===== config.mk =====
export PLATFORM = ihp-sg13g2
export DESIGN_NAME = ps2_keyboard_rx
export DESIGN_NICKNAME = d
export VERILOG_FILES = /design/src/rtl/ps2_keyboard_rx.sv
export SDC_FILE = /design/constraint.sdc
export NUM_CORES = 1
export LEC_CHECK = 0
export BUFFER_PORTS_ARGS = -buffer_cell sg13g2_buf_2
export CAP_MARGIN = 0
export CORE_MARGIN = 22
export CORE_UTILIZATION = 60
export CTS_CLUSTER_DIAMETER = 40
export CTS_CLUSTER_SIZE = 5
export DETAILED_ROUTE_END_ITERATION = 12
export PLACE_DENSITY = 0.94
export SLEW_MARGIN = 20
export SYNTH_ARGS = -nofsm -noshare
export SYNTH_HDL_FRONTEND = slang
export SYNTH_SLANG_ARGS = --single-unit

===== constraint.sdc =====
create_clock -name Clk -period 2.76 [get_ports Clk]
set_input_delay 0.69 -clock Clk [delete_from_list [all_inputs] [get_ports Clk]]
set_output_delay 0.69 -clock Clk [all_outputs]
set_load 0.02 [all_outputs]

===== src/rtl/ps2_keyboard_rx.sv =====
// Purpose: PS/2 keyboard receiver. It deframes 11-bit device-to-host frames into bytes for the KBDR/KBSR path.
// Latency: Data/Ready/flags update on the Clk edge that ends the cycle holding the stop-bit sample event.
// Backpressure: Ready is held until Ack. A good frame arriving while Ready=1 is dropped and sets Overrun.
//
// Ports:
//   Clk       system clock; all state updates on the rising edge
//   Reset     asynchronous, active-low reset
//   PS2_Clk   raw PS/2 clock pin (asynchronous, idles high)
//   PS2_Data  raw PS/2 data pin (asynchronous, idles high)
//   Ack       one-cycle pulse: byte consumed; clears Ready, Overrun and ParityErr
//   Data      last good received byte
//   Ready     level: unread byte valid in Data
//   Overrun   sticky: good frame arrived while Ready=1
//   ParityErr sticky: frame discarded because of bad parity
module ps2_keyboard_rx #(
  parameter int FILTER_LEN = 8,
  parameter int TIMEOUT    = 50000
) (
  input  logic       Clk,
  input  logic       Reset,
  input  logic       PS2_Clk,
  input  logic       PS2_Data,
  input  logic       Ack,
  output logic [7:0] Data,
  output logic       Ready,
  output logic       Overrun,
  output logic       ParityErr
);

  localparam int FW = $clog2(FILTER_LEN + 1);
  localparam int TW = $clog2(TIMEOUT);

  typedef enum logic [1:0] {IDLE, DATA, PARITY, STOP} state_t;

  state_t        state_q, state_d;
  logic          clk_s1, clk_s2, dat_s1, dat_s2;
  logic          filt_q, filt_prev;
  logic [FW-1:0] filt_cnt;
  logic [TW-1:0] tmo_cnt;
  logic [2:0]    bit_cnt;
  logic [7:0]    shift_q;
  logic          par_q;
  logic          sample_evt, tmo_abort, take;
  logic          frame_good, frame_perr;

  // Two-flop synchronizers; reset to the idle-high level of the bus.
  always_ff @(posedge Clk or negedge Reset) begin
    if (!Reset) begin
      clk_s1 <= 1'b1;
      clk_s2 <= 1'b1;
      dat_s1 <= 1'b1;
      dat_s2 <= 1'b1;
    end else begin
      clk_s1 <= PS2_Clk;
      clk_s2 <= clk_s1;
      dat_s1 <= PS2_Data;
      dat_s2 <= dat_s1;
    end
  end

  // Glitch filter: the filtered clock follows the synchronized clock only
  // after FILTER_LEN consecutive samples that disagree with the current level.
  always_ff @(posedge Clk or negedge Reset) begin
    if (!Reset) begin
      filt_q    <= 1'b1;
      filt_prev <= 1'b1;
      filt_cnt  <= '0;
    end else begin
      filt_prev <= filt_q;
      if (clk_s2 == filt_q) begin
        filt_cnt <= '0;
      end else if (filt_cnt == FW'(FILTER_LEN - 1)) begin
        filt_q   <= clk_s2;
        filt_cnt <= '0;
      end else begin
        filt_cnt <= filt_cnt + 1'b1;
      end
    end
  end

  assign sample_evt = filt_prev & ~filt_q;

  // An abandoned frame takes precedence over a sample landing in the same cycle.
  assign tmo_abort = (state_q != IDLE) && (tmo_cnt == TW'(TIMEOUT - 1));
  assign take      = sample_evt && !tmo_abort;

  always_ff @(posedge Clk or negedge Reset) begin
    if (!Reset) begin
      tmo_cnt <= '0;
    end else if (sample_evt || state_q == IDLE) begin
      tmo_cnt <= '0;
    end else begin
      tmo_cnt <= tmo_cnt + 1'b1;
    end
  end

  always_ff @(posedge Clk or negedge Reset) begin
    if (!Reset) begin
      state_q <= IDLE;
    end else begin
      state_q <= state_d;
    end
  end

  always_comb begin
    state_d    = state_q;
    frame_good = 1'b0;
    frame_perr = 1'b0;
    if (tmo_abort) begin
      state_d = IDLE;
    end else if (sample_evt) begin
      case (state_q)
        IDLE:    if (!dat_s2) state_d = DATA;
        DATA:    if (bit_cnt == 3'd7) state_d = PARITY;
        PARITY:  state_d = STOP;
        STOP: begin
          state_d = IDLE;
          // Odd parity: data bits plus parity bit must contain an odd count of ones.
          if (dat_s2 && (^{shift_q, par_q})) frame_good = 1'b1;
          else if (dat_s2) frame_perr = 1'b1;
        end
        default: state_d = IDLE;
      endcase
    end
  end

  // Frame datapath: the bit counter is held at zero in IDLE, so every
  // frame starts writing at D0.
  always_ff @(posedge Clk or negedge Reset) begin
    if (!Reset) begin
      bit_cnt <= '0;
      shift_q <= '0;
      par_q   <= 1'b0;
    end else if (state_q == IDLE) begin
      bit_cnt <= '0;
    end else if (take) begin
      if (state_q == DATA) begin
        shift_q[bit_cnt] <= dat_s2;
        bit_cnt          <= bit_cnt + 1'b1;
      end
      if (state_q == PARITY) begin
        par_q <= dat_s2;
      end
    end
  end

  // The Ack clear is applied first, so a frame completing in the same cycle
  // can set Ready or ParityErr over it.
  always_ff @(posedge Clk or negedge Reset) begin
    if (!Reset) begin
      Data      <= '0;
      Ready     <= 1'b0;
      Overrun   <= 1'b0;
      ParityErr <= 1'b0;
    end else begin
      if (Ack) begin
        Ready     <= 1'b0;
        Overrun   <= 1'b0;
        ParityErr <= 1'b0;
      end
      if (frame_good) begin
        if (!Ready || Ack) begin
          Data  <= shift_q;
          Ready <= 1'b1;
        end else begin
          Overrun <= 1'b1;
        end
      end
      if (frame_perr) begin
        ParityErr <= 1'b1;
      end
    end
  end

endmodule


===== ihp-sg13g2_excerpts/config.mk =====
# Excerpt of ihp-sg13g2/config.mk
# The design's config.mk overrides what is set with ?=.
export DONT_USE_CELLS += \
sg13g2_lgcp_1 \
sg13g2_sighold \
sg13g2_slgcp_1 \
sg13g2_dfrbp_2
export CORE_MARGIN ?= 17.5
export PLACE_DENSITY ?= 0.65
export MIN_ROUTING_LAYER    ?= Metal2
export MAX_ROUTING_LAYER    ?= Metal5

===== ihp-sg13g2_excerpts/tech.lef =====
# Excerpt of ihp-sg13g2/lef/sg13g2_tech.lef
LAYER Metal2
  TYPE ROUTING ;
  DIRECTION VERTICAL ;
  PITCH 0.48 ;
  WIDTH 0.20 ;
END Metal2
LAYER Metal3
  TYPE ROUTING ;
  DIRECTION HORIZONTAL ;
  PITCH 0.42 ;
  WIDTH 0.20 ;
END Metal3
LAYER Metal4
  TYPE ROUTING ;
  DIRECTION VERTICAL ;
  PITCH 0.48 ;
  WIDTH 0.20 ;
END Metal4
LAYER Metal5
  TYPE ROUTING ;
  DIRECTION HORIZONTAL ;
  PITCH 0.42 ;
  WIDTH 0.20 ;
END Metal5
# Excerpt of ihp-sg13g2/lef/sg13g2_stdcell.lef
SITE CoreSite
  CLASS CORE ;
  SIZE 0.48 BY 3.78 ;
END CoreSite

===== ihp-sg13g2_excerpts/setRC.tcl =====
# Excerpt of ihp-sg13g2/setRC.tcl
# kohm/um and pF/um, for estimates until the routed wires are extracted.
set_layer_rc -layer Metal2 -resistance 2.53519E-03 -capacitance 1.69121E-04
set_layer_rc -layer Metal3 -resistance 1.54329E-03 -capacitance 1.82832E-04
set_layer_rc -layer Metal4 -resistance 6.31424E-04 -capacitance 1.66454E-04
set_layer_rc -layer Metal5 -resistance 6.84051E-04 -capacitance 8.57431E-05
set_wire_rc -signal -resistance 2.07259E-03 -capacitance 1.73072E-04
set_wire_rc -clock -resistance 2.48603E-03 -capacitance 1.44812E-04

===== ihp-sg13g2_excerpts/cells.lib =====
/* An excerpt, not the whole library; the values are those that the flow read. Cells: for some kinds
   of gate, the type with the most instances after synthesis (run 1). It also covers part of the
   worst setup path after synthesis (run 1). Some of that path's arcs have their delay table, with
   only the index points near the path's slews and loads. Of an arc's conditions, only those that
   set its delay on the path are kept. Further tables are examples, with their first few index
   points only. Everything else is left out. */
/* ihp-sg13g2/lib/sg13g2_stdcell_typ_1p20V_25C.lib */
library (sg13g2_stdcell_typ_1p20V_25C) {
  delay_model : table_lookup;
  capacitive_load_unit (1,pf);
  leakage_power_unit : "1pW";
  time_unit : "1ns";
  voltage_unit : "1V";
  nom_temperature : 25;
  nom_voltage : 1.2;
  operating_conditions (sg13g2_stdcell_typ_1p20V_25C) {
    process : 1;
    temperature : 25;
    voltage : 1.2;
  }
  power_lut_template (POWER_7x7ds1) {
    variable_1 : input_transition_time;
    variable_2 : total_output_net_capacitance;
  }
  lu_table_template (TIMING_DELAY_7x7ds1) {
    variable_1 : input_net_transition;
    variable_2 : total_output_net_capacitance;
  }
  power_lut_template (passive_POWER_7x1ds1) {
    variable_1 : input_transition_time;
  }
  cell (sg13g2_and4_1) {
    area : 14.5152;
    pin (X) {
      direction : "output";
      function : "(A*B*C*D)";
      max_capacitance : 0.3;
      timing () {
        related_pin : "D";
        timing_sense : positive_unate;
        timing_type : combinational;
        cell_rise (TIMING_DELAY_7x7ds1) {
          index_1 ("0.0186, 0.0966");
          index_2 ("0.001, 0.0234");
          values ( \
            "0.139669, 0.222515", \
            "0.167619, 0.250848" \
          );
        }
      }
    }
    pin (A) {
      direction : "input";
      capacitance : 0.00236977;
    }
    pin (B) {
      direction : "input";
      capacitance : 0.00249579;
    }
    pin (C) {
      direction : "input";
      capacitance : 0.00249119;
    }
    pin (D) {
      direction : "input";
      capacitance : 0.00249915;
    }
  }
  cell (sg13g2_buf_8) {
    area : 23.5872;
    pin (X) {
      direction : "output";
      function : "A";
      max_capacitance : 2.4;
      timing () {
        related_pin : "A";
        timing_sense : positive_unate;
        timing_type : combinational;
        cell_rise (TIMING_DELAY_7x7ds1) {
          index_1 ("0.0186, 0.0966");
          index_2 ("0.001, 0.1872");
          values ( \
            "0.0558704, 0.128711", \
            "0.0936785, 0.167695" \
          );
        }
      }
    }
    pin (A) {
      direction : "input";
      capacitance : 0.00856578;
    }
  }
  cell (sg13g2_dfrbpq_1) {
    area : 48.9888;
    cell_leakage_power : 510.516;
    pin (Q) {
      direction : "output";
      function : "IQ";
      max_capacitance : 0.3;
    }
    pin (CLK) {
      direction : "input";
      capacitance : 0.00276968;
      internal_power () {
        rise_power (passive_POWER_7x1ds1) {
          index_1 ("0.0186, 0.0966, 0.174");
          values ( \
            "0.0110468, 0.0106605, 0.0106869" \
          );
        }
      }
    }
    pin (D) {
      direction : "input";
      capacitance : 0.00141962;
    }
    pin (RESET_B) {
      direction : "input";
      capacitance : 0.00508666;
    }
    ff (IQ,IQN) {
      clear : "RESET_B'";
      clocked_on : "CLK";
      next_state : "D";
    }
  }
  cell (sg13g2_mux2_1) {
    area : 18.144;
    cell_leakage_power : 246.339;
    pin (X) {
      direction : "output";
      function : "(!S*A0)+(S*A1)";
      max_capacitance : 0.3;
      timing () {
        related_pin : "S";
        timing_sense : negative_unate;
        timing_type : combinational;
        when : "(A0 * !A1)";
        cell_fall (TIMING_DELAY_7x7ds1) {
          index_1 ("0.0186, 0.0966, 0.174");
          index_2 ("0.001, 0.0234");
          values ( \
            "0.138607, 0.204684", \
            "0.171992, 0.237997", \
            "0.193266, 0.259153" \
          );
        }
      }
      internal_power () {
        related_pin : "S";
        rise_power (POWER_7x7ds1) {
          index_1 ("0.0186, 0.0966");
          index_2 ("0.001, 0.0234");
          values ( \
            "0.00907677, 0.00945737", \
            "0.00898543, 0.00934673" \
          );
        }
      }
    }
    pin (A0) {
      direction : "input";
      capacitance : 0.00278055;
    }
    pin (A1) {
      direction : "input";
      capacitance : 0.00288461;
    }
    pin (S) {
      direction : "input";
      capacitance : 0.00505031;
    }
  }
  cell (sg13g2_nand2_1) {
    area : 7.2576;
    cell_leakage_power : 81.2456;
    pin (Y) {
      direction : "output";
      function : "!(A*B)";
      max_capacitance : 0.3;
    }
    pin (A) {
      direction : "input";
      capacitance : 0.00288593;
    }
    pin (B) {
      direction : "input";
      capacitance : 0.00297812;
    }
  }
  cell (sg13g2_nand2b_1) {
    area : 9.072;
    pin (Y) {
      direction : "output";
      function : "!(!A_N*B)";
      max_capacitance : 0.3;
      timing () {
        related_pin : "A_N";
        timing_sense : positive_unate;
        timing_type : combinational;
        cell_rise (TIMING_DELAY_7x7ds1) {
          index_1 ("0.0186, 0.0966, 0.174");
          index_2 ("0.001, 0.0234, 0.039");
          values ( \
            "0.0520899, 0.117563, 0.161084", \
            "0.0854411, 0.151485, 0.195193", \
            "0.106475, 0.173123, 0.216762" \
          );
        }
      }
    }
    pin (A_N) {
      direction : "input";
      capacitance : 0.00224218;
    }
    pin (B) {
      direction : "input";
      capacitance : 0.00302537;
    }
  }
  cell (sg13g2_nor2_1) {
    area : 7.2576;
    cell_leakage_power : 82.9235;
    pin (Y) {
      direction : "output";
      function : "!(A+B)";
      max_capacitance : 0.3;
    }
    pin (A) {
      direction : "input";
      capacitance : 0.00304068;
    }
    pin (B) {
      direction : "input";
      capacitance : 0.00291906;
    }
  }
}

# Yosys cells after proc, flatten, opt, wreduce, memory -nomap -nowiden
# Cells that the tools add are included.
[word_totals] wordCells=86 ram_bits=0 input_bits=5 latchBits=0 out_inout_bits=11 register_bits=51 mem_bits_ro=0 n_memories=0
[classes] addsub=3 multipliers=0 n_bitwise=4 muxes=31 reduce_logical=21 n_eq_ne=9 div=0 magnitude_cmp=2 shift=0
[ops] operator="$mux W1" count=18
[ops] operator="$add A16 B1 Y16 const B" count=1
[ops] operator="$eq A16 B16 Y1 const B" count=1
[ops] operator="$mux W16" count=1
[ops] operator="$reduce_bool A2 Y1" count=5
[ops] operator="$mux W3" count=3
[ops] operator="$reduce_and A3 Y1" count=3
[ops] operator="$reduce_xor A9 Y1" count=1
[ops] operator="$bwmux W8" count=1
[ops] operator="$mux W2" count=4
[ops] operator="$mux W4" count=2
[ops] operator="$pmux W2 S4" count=1
[ops] operator="$ne A3 B3 Y1 const B" count=2
[ops] operator="$reduce_and A2 Y1" count=3
[ops] operator="$add A4 B1 Y4 const B" count=1
[ops] operator="$eq A2 B2 Y1 const B" count=2
[ops] operator="$eq A4 B3 Y1 const B" count=1
[ops] operator="$logic_and A1 B1 Y1" count=4
[ops] operator="$lt A3 B4 Y1 const B" count=1
[ops] operator="$add A3 B1 Y3 const B" count=1
[ops] operator="$demux W1 S3" count=1
[ops] operator="$eq A3 B3 Y1 const B" count=1
[ops] operator="$ge A3 B1 Y1 const B" count=1
[ops] operator="$not A1 Y1" count=3
[ops] operator="6 further kinds" count=8

# Logic depth before layout (Yosys ltp)
# Gate-level depths: netlist (run 1).
[depth] ltp_word=7 depth_mapped=7 mapped_depth_nobuf=6

# Worst setup path after synthesis (run 1)
# No wires, ideal clock.
[synth_path] path_type="input port to flip-flop" from="input port Ack" to="register Data[0]" t_arrival_ns=1.182 setup_time_ns=0.122 setup_slack_ns=1.456 required_time_ns=2.638 stages=4 path_buffers=1 cell_sequence="nand2b_1 -> and4_1 -> buf_8 -> mux2_1"
[synth_between] elab_chain_len=2
[synth_rtl] element="from (decl)" line="23" rtl="input logic Ack,"
[synth_rtl] element="$logic_or A1 B1 Y1" line="162" rtl="if (!Ready || Ack) begin"
[synth_rtl] element="$reduce_and A2 Y1 (no source line)"
[synth_rtl] element="to (signal assigned)" line="163" rtl="Data <= shift_q;"
[synth_rtl] element="to (decl)" line="24" rtl="output logic [7:0] Data,"
# Every way passes these cells.
# A chain may end at the register's enable or synchronous reset.

# Final worst setup path (run 1)
[layout_path] from="register shift_q[4]" to="register Data[4]"
[layout_between] elab_chain_len=7
[layout_rtl] element="from (decl)" line="41" rtl="logic [7:0] shift_q;"
[layout_rtl] element="from (signal, indexed assignment)" line="138" rtl="shift_q[bit_cnt] <= dat_s2;"
[layout_rtl] element="$reduce_xor A9 Y1" line="119" rtl="if (dat_s2 && (^{shift_q, par_q})) frame_good = 1'b1;"
[layout_rtl] element="$logic_and A1 B1 Y1" line="119"
[layout_rtl] element="$mux W1" line="119"
[layout_rtl] element="$mux W1" line="112" rtl="case (state_q)"
[layout_rtl] element="$mux W1" line="111" rtl="end else if (sample_evt) begin"
[layout_rtl] element="$mux W1" line="109" rtl="if (tmo_abort) begin"
[layout_rtl] element="$reduce_and A2 Y1 (no source line)"
# Several ways; a longest one is shown, not always the timed one.

# Cells and area after synthesis (run 1), for the excerpt's cell types
[synth_cells_by_type] cell="dfrbpq_1" count=51 area_um2=2498.4
[synth_cells_by_type] cell="nor2_1" count=27 area_um2=196.0
[synth_cells_by_type] cell="nand2_1" count=19 area_um2=137.9
[synth_cells_by_type] cell="mux2_1" count=18 area_um2=326.6
[synth_cells_by_type] cell="and4_1" count=4 area_um2=58.1
[synth_cells_by_type] cell="nand2b_1" count=4 area_um2=36.3
[synth_cells_by_type] cell="buf_8" count=1 area_um2=23.6
[synth_cells_by_type] cell="types not in the excerpt (17)" count=84 area_um2=910.8
[synth_cells_by_type] cell="all cells" count=208 area_um2=4187.6

# Cell delays on the worst setup path before layout (run 1)
# No wires, ideal clock.
[synth_launch] path_type="input port to flip-flop" input_arrival_ns=0.6900
[synth_path_arcs] cell="nand2b_1" pins="A_N->Y" edge_in_out="rise->rise" input_slew_ns=0.0000 load_cap_pF=0.0092 cell_delay_ns=0.0680
[synth_path_arcs] cell="and4_1" pins="D->X" edge_in_out="rise->rise" input_slew_ns=0.0616 load_cap_pF=0.0087 cell_delay_ns=0.1836
[synth_path_arcs] cell="buf_8" pins="A->X" edge_in_out="rise->rise" input_slew_ns=0.0627 load_cap_pF=0.0408 cell_delay_ns=0.0930
[synth_path_arcs] cell="mux2_1" pins="S->X" edge_in_out="rise->fall" input_slew_ns=0.0354 load_cap_pF=0.0014 cell_delay_ns=0.1471
[synth_capture] t_arrival_ns=1.1816 required_time_ns=2.6379 setup_slack_ns=1.4563

==> results_dict.tcl, run 1 <==
set metrics [dict create \
    fin_area_um2 4520 \
    post_dp_cell_area_um2 4360 \
    root_buffer "sg13g2_buf_4" \
    via_per_inst 5.89 \
    yosysMostFrequentCell "sg13g2_dfrbpq_1" \
    syn-mean-instance-area_um2 20.1 \
    grt_start_max_net_pins 9 \
    route.metal4.wl_um 76 \
    die_h_um 128 \
    power.density_nw_per_um2 347 \
    route.detailed.wl_per_inst_um 22.6 \
    number_of_buffers_created_by_cts 9 \
    worst_setup_hold_path_clk_slew_ps 50 \
    area_delta_synth_final_pct 7.84 \
    timing_worst_setup_path_type "flop to flop" \
    fin_nets 246 \
    synth.lib_cells_used.distinct 24 \
    timing_max_transition_violations_final 0 \
    clock_latency_of_the_later_clocked_register_in_the_worst_skew_pair_ps 230 \
    grt_antenna_before_repair 0 \
    cts_tree "done" \
    synth.area.top_cells "sg13g2_dfrbpq_1 (60%), sg13g2_mux2_1 (7.8%), sg13g2_xnor2_1 (5.9%)" \
    floorplan.die.width_um 128 \
    num_antenna_cells 0 \
    clkSinkCount 51 \
    final_period_minus_worst_setup_slack_ps 1500 \
    fillers 285 \
    final_count_of_hold_timing_violations 0 \
    first_pass_grt_wire_length_um 8890 \
    multi_input_gate_area_um2 1610 \
    rows 21 \
    topRoutingLayerUsed "Metal4" \
    worst_clock_skew_ps 4.13 \
    setup.worst_path.start_class "flop" \
    io_buffer_count 15 \
    synthesis.area_um2 4190 \
    finalWeightedCongestion 0.475 \
    drt_pass1_iterations 4 \
    critPathArrivalTime_ps 1610 \
    grt_pass1_vias 1508 \
    hpwl_um 4220 \
    post-route-drc-count 0 \
    synth.net_count 213 \
    num_tap_cells 0 \
    gr-usage-all-layers 0.0505 \
    maximum_root_to_sink_buffer_count 2 \
    tightest_slew_ps 231 \
    detail_route.wirelength.metal2_um 3190 \
    final.hold.worst_slack_ps 195 \
    relSlewSlack 0.908 \
    ant_nets 0 \
    synth_top_area_share 0.597 \
    grt-ovfl-total 0 \
    rsz0062_at_grt "false" \
    cts.htree.levels 3 \
    maxClockFrequency_mhz 669 \
    floorplan.io_pins 16 \
    seq_area_um2 2500 \
    post-layout-total-power_mw 1.57 \
    netlist.top_cell.by_area "sg13g2_dfrbpq_1" \
    synth_cells 208 \
    vias 1437 \
    proportion_of_layout_cells_with_a_drive_suffix_above_1 0.115 \
    synth_ff_type "sg13g2_dfrbpq_1" \
    setup-tns-final_ps 0 \
    vdd_ir_drop_max_v 0.00292 \
    holdCritPathClass "flop to flop" \
    drv_fanout 0 \
    outcome "completed" \
    place.detailed.instances 230 \
    cts_repair_resize_count 0 \
    crit_required_ps 2880 \
    metal3_length_um 2240 \
    postCtsHoldBufs 0 \
    final.period_utilization 0.542 \
    initial_core_util 0.635 \
    postCtsSetupRepairBufs 0 \
    drt-total-wl_um 5510 \
    drt_iter0_drc 53 \
    crit_path_max_fanout 8 \
    finish.cell_count_without_fillers 244 \
    ys_seq_area_frac 0.597 \
    fp.coreArea_um2 6590 \
    synth-warning-count 1 \
    netlist_top_cells_count "sg13g2_dfrbpq_1 (51), sg13g2_nor2_1 (27), sg13g2_nand2_1 (19), sg13g2_mux2_1 (18), sg13g2_xnor2_1 (17)" \
    die-area_um2 16300 \
    critical_path.endpoint_type "flop" \
    ff_latch_count_synth 51 \
    maxCapViolCount 0 \
    setup-violations-final 0 \
    leakage_nw 156 \
]
[stage by stage]
stage / utilization / worst slack (ps)
floorplan: - / 1460
global placement: 0.661 / 1170
detailed placement: 0.661 / 1130
CTS: 0.685 / 1260
global route: 0.685 / 1180
finish: 0.685 / 1260
[placed cells by master, fill, tap and decap left out, drive strengths merged, types with 3 or more instances in the layout]
cell type   n
and4        4
dfrbpq     51
buf        35
and2        5
nand2b      4
nand4       8
nor4        3
inv        12
nand3      10
nor2b       3
nor2       29
mux2       18
a21oi       3
o21ai       5
nand2      19
xor2        9
nor3        6
xnor2      17
[cells by family after synthesis]
group | synth area share
buffers and inverters | 0.0199
AOI/OAI and AO/OA | 0.0173
xor gates and xnor gates | 0.0901
muxes | 0.0780
and+or+nand+nor | 0.198
DFF | 0.597
[sequential cells by signal, summed over array words and instances (netlist names)]
register   count
filt_q         1
filt_prev      1
clk_s2         1
dat_s1         1
Data           8
tmo_cnt       16
shift_q        8
dat_s2         1
Overrun        1
clk_s1         1
state_q        2
filt_cnt       4
ParityErr      1
par_q          1
bit_cnt        3
Ready          1
[per-layer routing]
metal   track usage  up-vias
Metal4            0        0
Metal5            0        -
Metal3       0.0746       17
Metal1            -      812
Metal2        0.135      608
[report_power, final]
| group | switching (mW) | internal [mW] | total (mW) |
|---|---|---|---|
| clock network | 0.151 | 0.125 | 0.277 |
| logic | 0.0976 | 0.0678 | 0.165 |
| registers | 0.0391 | 1.09 | 1.13 |
[worst paths after layout]
kind                       slack, ps              startpoint  cells past startpoint                    end
min                              190        dat_s1$_DFF_PN1_                      0       dat_s2$_DFF_PN1_
max in group asynchronous       1380                   Reset                      4    Data[2]$_DFFE_PN0P_
max reg2reg                     1260  shift_q[4]$_DFFE_PN0P_                      6    Data[4]$_DFFE_PN0P_
max                             1260  shift_q[4]$_DFFE_PN0P_                      6    Data[4]$_DFFE_PN0P_
min reg2reg                      190        dat_s1$_DFF_PN1_                      0       dat_s2$_DFF_PN1_
min in group asynchronous        690                   Reset                      1  filt_cnt[1]$_DFF_PN0_
[critical path, stage by stage, from the launching register on]
cell	delay [ps]
sg13g2_dfrbpq_1	230
sg13g2_xnor2_1	120
sg13g2_xnor2_1	170
sg13g2_xnor2_1	150
sg13g2_xnor2_1	160
sg13g2_and4_1	330
sg13g2_mux2_1	210
[final cells by class]
type	count	area share
Clock buffer	9	0.0289
Sequential cell	51	0.553
Clock inverter	5	0.00603
Timing Repair Buffer	26	0.0478
Inverter	7	0.00844
Multi-Input combinational cell	146	0.356
(Power assumes the default switching activity.)
==> run 2: changes to the inputs <==
--- a/config.mk
+++ b/config.mk
@@ -8,11 +8,11 @@
 export BUFFER_PORTS_ARGS = -buffer_cell sg13g2_buf_2
 export CAP_MARGIN = 0
 export CORE_MARGIN = 22
-export CORE_UTILIZATION = 60
+export CORE_UTILIZATION = 59
 export CTS_CLUSTER_DIAMETER = 40
 export CTS_CLUSTER_SIZE = 5
 export DETAILED_ROUTE_END_ITERATION = 12
-export PLACE_DENSITY = 0.94
+export PLACE_DENSITY = 0.92
 export SLEW_MARGIN = 20
 export SYNTH_ARGS = -nofsm -noshare
 export SYNTH_HDL_FRONTEND = slang
==> constraint.sdc (replaced) <==
create_clock -name Clk -period 1.4 [get_ports Clk]
set_input_delay 0.35 -clock Clk [delete_from_list [all_inputs] [get_ports Clk]]
set_output_delay 0.35 -clock Clk [all_outputs]
set_load 0.02 [all_outputs]
==> results_dict.tcl, run 2 (synthesized netlist as in run 1, its figures left out) <==
set metrics [dict create \
    initial_core_util 0.599 \
    grt_pass1_vias 1540 \
    drv_fanout 0 \
    root_buffer "sg13g2_buf_4" \
    number_of_buffers_created_by_cts 9 \
    proportion_of_layout_cells_with_a_drive_suffix_above_1 0.125 \
    fp.coreArea_um2 6990 \
    path_delay_family "XOR/XNOR gates" \
    drt_iter0_drc 49 \
    power.density_nw_per_um2 676 \
    route.metal4.wl_um 135 \
    rows 22 \
    critPathArrivalTime_ps 1430 \
    grt_antenna_before_repair 0 \
    fin_nets 257 \
    setup-tns-final_ps 0 \
    number_of_buffers_and_inverters_on_the_critical_path 0 \
    vdd_ir_drop_max_v 0.00738 \
    final_count_of_hold_timing_violations 0 \
    finalWeightedCongestion 0.478 \
    maxClockFrequency_mhz 762 \
    floorplan.io_pins 16 \
    detail_route.wirelength.metal2_um 2920 \
    path_common_cell "sg13g2_xnor2_1" \
    via_per_inst 5.89 \
    crit_required_ps 1520 \
    clkSinkCount 51 \
    cts.htree.levels 3 \
    fin_area_um2 4610 \
    fillers 324 \
    tightest_slew_ps 224 \
    route.detailed.wl_per_inst_um 21.6 \
    post_dp_cell_area_um2 4410 \
    hpwl_um 4150 \
    layout_commonest_cell "sg13g2_dfrbpq_1" \
    maxCapViolCount 0 \
    gr-usage-all-layers 0.0499 \
    final_period_minus_worst_setup_slack_ps 1310 \
    drt-total-wl_um 5510 \
    outcome "completed" \
    critical-path-slowest-cell "sg13g2_and4_2" \
    cell_by_cell_listing_of_the_critical_path "xnor2_1 -> xnor2_1 -> xnor2_1 -> xnor2_1 -> and4_2 -> mux2_1" \
    postCtsHoldBufs 0 \
    worst_r2r_path_depth 6 \
    highest_count_cells_in_the_layout_ignoring_fill_and_taps "sg13g2_dfrbpq_1 (51), sg13g2_nor2_1 (27), sg13g2_buf_1 (20)" \
    ant_nets 0 \
    leakage_nw 173 \
    post-route-drc-count 0 \
    crit_path_max_fanout 8 \
    cp.depth 6 \
    io_buffer_count 15 \
    cp_slowest_stage_delay_ps 290 \
    floorplan.die.width_um 128 \
    worstReg2RegStart "shift_q[4]$_DFFE_PN0P_" \
    first_pass_grt_wire_length_um 8960 \
    timing_worst_setup_path_type "flop to flop" \
    setup.worst_path.start_class "flop" \
    crit_path_start "shift_q[4]$_DFFE_PN0P_" \
    num_antenna_cells 0 \
    setup-violations-final 0 \
    number_of_flip_flops_in_the_largest_register 16 \
    r2r_end "Data[2]$_DFFE_PN0P_" \
    grt_start_max_net_pins 9 \
    clock_latency_of_the_later_clocked_register_in_the_worst_skew_pair_ps 230 \
    holdCritPathClass "flop to flop" \
    worst_clock_skew_ps 4.97 \
    cts_tree "done" \
    die_h_um 128 \
    drt_pass1_iterations 4 \
    worst_setup_hold_path_clk_slew_ps 50 \
    biggestRegsByFlops "tmo_cnt: 16 flops, Data: 8 flops, shift_q: 8 flops" \
    setup.reg_to_reg.worst_slack_ps 90 \
    relSlewSlack 0.911 \
    timing_max_transition_violations_final 0 \
    rsz0062_at_grt "false" \
    vias 1503 \
    num_tap_cells 0 \
    regMostFlops "tmo_cnt" \
    die-area_um2 16400 \
    maximum_root_to_sink_buffer_count 2 \
    final.period_utilization 0.937 \
    critical_path.endpoint_type "flop" \
    area_delta_synth_final_pct 10.1 \
    critPathCapture "Data[2]$_DFFE_PN0P_" \
    metal3_length_um 2450 \
    grt-ovfl-total 0 \
]
[run 2: cell types whose count changed in the layout (fill, tap and decap cells not counted), sizes merged]
cell | before | now
buf | 35 | 46
[run 2: layout make-up]
cell class / count / area, µm² / share of cell area
multi-input cells: 146 / 1610 / 0.349
clock buffers: 9 / 131 / 0.0283
clock inverters: 5 / 27.2 / 0.00591
repair buffers: 37 / 305 / 0.0661
flip-flops and latches: 51 / 2500 / 0.542
inverters: 7 / 38.1 / 0.00827
[run 2: how the worst min path moves through the flow]
stage / from / to / slack [ps] / cells after the start
after detailed placement: dat_s1$_DFF_PN1_ / dat_s2$_DFF_PN1_ / 190 / 0
after floorplan: clk_s1$_DFF_PN1_ / clk_s2$_DFF_PN1_ / 180 / 0
after CTS: clk_s1$_DFF_PN1_ / clk_s2$_DFF_PN1_ / 200 / 0
final: clk_s1$_DFF_PN1_ / clk_s2$_DFF_PN1_ / 200 / 0
after global routing: PS2_Data / dat_s1$_DFF_PN1_ / 190 / 2
after global placement: clk_s1$_DFF_PN1_ / clk_s2$_DFF_PN1_ / 180 / 0
[run 2: repair_timing]
action	CTS	global route
setup buffers	0	4
endpoints found under the setup margin	0	10
resized for setup	0	2
[run 2: worst register-to-register path, delay by kind of cell (launching register included)]
kind                      cells  stage delay [ps]
xor gates and xnor gates      4              490
DFF                           1              220
and+or+nand+nor               1              290
muxes                         1              190
[run 2: metrics by stage]
step | instances | power (mW) | hold slack (ps) | setup WS, ps | utilization
2_1_floorplan | 208 | 2.47 | 184 | 222 | -
3_3_place_gp | 237 | 2.57 | 185 | 102 | 0.631
3_5_place_dp | 237 | 2.58 | 186 | 37.7 | 0.631
4_1_cts | 251 | 3.12 | 199 | 20.0 | 0.654
5_1_grt | 255 | 3.23 | 185 | 6.88 | 0.660
6_report | 255 | 3.12 | 196 | 88.1 | 0.660
[run 2: layer usage]
metal   vias to the layer above  track usage  share of wire
Metal1                      834            -              -
Metal2                      639        0.126           0.53
Metal3                       30       0.0798           0.45
Metal4                        0            0          0.025
Metal5                        -            0              0
[run 2: report_power, final]
group	internal, mW	switching, mW	total, mW
registers	2.14	0.0637	2.20
clock network	0.248	0.305	0.553
logic	0.153	0.205	0.358
total	2.54	0.574	3.12
==> run 3: changes to the inputs <==
--- a/config.mk
+++ b/config.mk
@@ -7,12 +7,14 @@
 export LEC_CHECK = 0
 export BUFFER_PORTS_ARGS = -buffer_cell sg13g2_buf_2
 export CAP_MARGIN = 0
+export CELL_PAD_IN_SITES_DETAIL_PLACEMENT = 1
+export CELL_PAD_IN_SITES_GLOBAL_PLACEMENT = 2
 export CORE_MARGIN = 22
-export CORE_UTILIZATION = 59
+export CORE_UTILIZATION = 42
 export CTS_CLUSTER_DIAMETER = 40
 export CTS_CLUSTER_SIZE = 5
 export DETAILED_ROUTE_END_ITERATION = 12
-export PLACE_DENSITY = 0.92
+export PLACE_DENSITY = 0.91
 export SLEW_MARGIN = 20
 export SYNTH_ARGS = -nofsm -noshare
 export SYNTH_HDL_FRONTEND = slang
==> results_dict.tcl, run 3 (synthesized netlist as in run 1, its figures left out) <==
set metrics [dict create \
    outcome "completed" \
    via_per_inst 6.02 \
    finalWeightedCongestion 0.476 \
    rsz0062_at_grt "false" \
    cts_tree "done" \
    number_of_flip_flops_in_the_largest_register 16 \
    floorplan.io_pins 16 \
    route.detailed.wl_per_inst_um 24.3 \
    grt-ovfl-total 0 \
    place.detailed.instances 239 \
    maxCapViolCount 0 \
    maximum_root_to_sink_buffer_count 2 \
    floorplan.die.width_um 144 \
    num_tap_cells 0 \
    critical_path.endpoint_type "flop" \
    clock_latency_of_the_later_clocked_register_in_the_worst_skew_pair_ps 240 \
    setup.worst_path.start_class "flop" \
    final.period_utilization 0.935 \
    num_antenna_cells 0 \
    drt-total-wl_um 6180 \
    die-area_um2 20700 \
    layout_commonest_cell "sg13g2_dfrbpq_1" \
    setup.reg_to_reg.worst_slack_ps 90 \
    clkSinkCount 51 \
    drt_pass1_iterations 4 \
    timing_max_transition_violations_final 0 \
    setup-violations-final 0 \
    worst_clock_skew_ps 4.62 \
    number_of_buffers_created_by_cts 9 \
    biggestRegsByFlops "tmo_cnt: 16 flops, Data: 8 flops, shift_q: 8 flops" \
    grt_pass1_vias 1610 \
    highest_count_cells_in_the_layout_ignoring_fill_and_taps "sg13g2_dfrbpq_1 (51), sg13g2_nor2_1 (27), sg13g2_nand2_1 (19)" \
    rows 26 \
    vias 1529 \
    vdd_ir_drop_max_v 0.00650 \
    fin_nets 256 \
    ant_nets 0 \
    drt_iter0_drc 117 \
    critPathArrivalTime_ps 1430 \
    crit_required_ps 1520 \
    relSlewSlack 0.901 \
    tightest_slew_ps 248 \
    postCtsHoldBufs 0 \
    crit_path_max_fanout 4 \
    timing_worst_setup_path_type "flop to flop" \
    grt_antenna_before_repair 0 \
    drv_fanout 0 \
    root_buffer "sg13g2_buf_4" \
    final_count_of_hold_timing_violations 0 \
    first_pass_grt_wire_length_um 9860 \
    initial_core_util 0.429 \
    fp.coreArea_um2 9770 \
    worst_setup_hold_path_clk_slew_ps 50 \
    finish.cell_count_without_fillers 254 \
    grt_start_max_net_pins 9 \
    hpwl_um 4590 \
    post-route-drc-count 0 \
    setup-tns-final_ps 0 \
    power.density_nw_per_um2 680 \
    cts.htree.levels 3 \
    die_h_um 144 \
    leakage_nw 319 \
    final_period_minus_worst_setup_slack_ps 1310 \
    regMostFlops "tmo_cnt" \
    area_delta_synth_final_pct 10.1 \
    holdCritPathClass "flop to flop" \
    proportion_of_layout_cells_with_a_drive_suffix_above_1 0.126 \
    gr-usage-all-layers 0.0436 \
    maxClockFrequency_mhz 764 \
    io_buffer_count 15 \
]
-- run 3: cell types whose count changed in the layout (fill, tap and decap cells not counted), sizes merged --
cell  delta
buf      -1
-- run 3: worst paths after layout --
kind,endpoint,start,cells after the start
setup / recovery,tmo_cnt[15]$_DFF_PN0_,tmo_cnt[0]$_DFF_PN0_,6
hold / removal,clk_s2$_DFF_PN1_,clk_s1$_DFF_PN1_,0
setup reg to reg,tmo_cnt[15]$_DFF_PN0_,tmo_cnt[0]$_DFF_PN0_,6
hold reg to reg,clk_s2$_DFF_PN1_,clk_s1$_DFF_PN1_,0
max in group asynchronous,Data[7]$_DFFE_PN0P_,Reset,3
min in group asynchronous,tmo_cnt[2]$_DFF_PN0_,Reset,1
-- run 3: timing repair --
item,4_1_cts,5_1_grt
setup buffers,0,1
endpoints found under the setup margin,0,8
gates resized for setup,0,1
-- run 3: report_power, final --
| group | internal [mW] | switching, mW | total, mW |
|---|---|---|---|
| logic | 0.151 | 0.221 | 0.372 |
| registers | 2.14 | 0.0679 | 2.21 |
| clock network | 0.247 | 0.306 | 0.553 |
| total | 2.54 | 0.595 | 3.13 |
-- run 3: cell type report --
type                    instances  area [µm²]
fillers                       643        5150
flip-flops and latches         51        2500
multi-input cells             146        1610
repair buffers                 36         308
clock buffers                   9         131
inverters                       7        38.1
clock inverters                 5        27.2
-- run 3: routing by layer --
| metal | vias to the layer above | global-route usage | wire length (µm) |
|---|---|---|---|
| Metal5 | - | 0 | 0 |
| Metal2 | 687 | 0.112 | 3240 |
| Metal4 | 0 | 0 | 50 |
| Metal1 | 831 | - | - |
| Metal3 | 11 | 0.0683 | 2890 |
-- run 3: metrics by stage --
step | util | setup slack, ps | total power, mW | instance area [µm²] | hold slack [ps]
2_1_floorplan | - | 222 | 2.47 | 4190 | 184
6_report | 0.472 | 90.7 | 3.13 | 4610 | 201
3_3_place_gp | 0.455 | 69.5 | 2.58 | 4440 | 184
3_5_place_dp | 0.455 | 50.1 | 2.60 | 4440 | 190
5_1_grt | 0.472 | 6.83 | 3.25 | 4610 | 196
4_1_cts | 0.471 | 7.09 | 3.16 | 4600 | 204
-- run 3: worst max-delay path, stage by stage, from the launching register on --
cell and delay (ps):
sg13g2_dfrbpq_1 230, sg13g2_nand3_1 210, sg13g2_nor3_2 180, sg13g2_and4_1 230
sg13g2_nand4_1 160, sg13g2_xor2_1 130, sg13g2_nor2_1 60
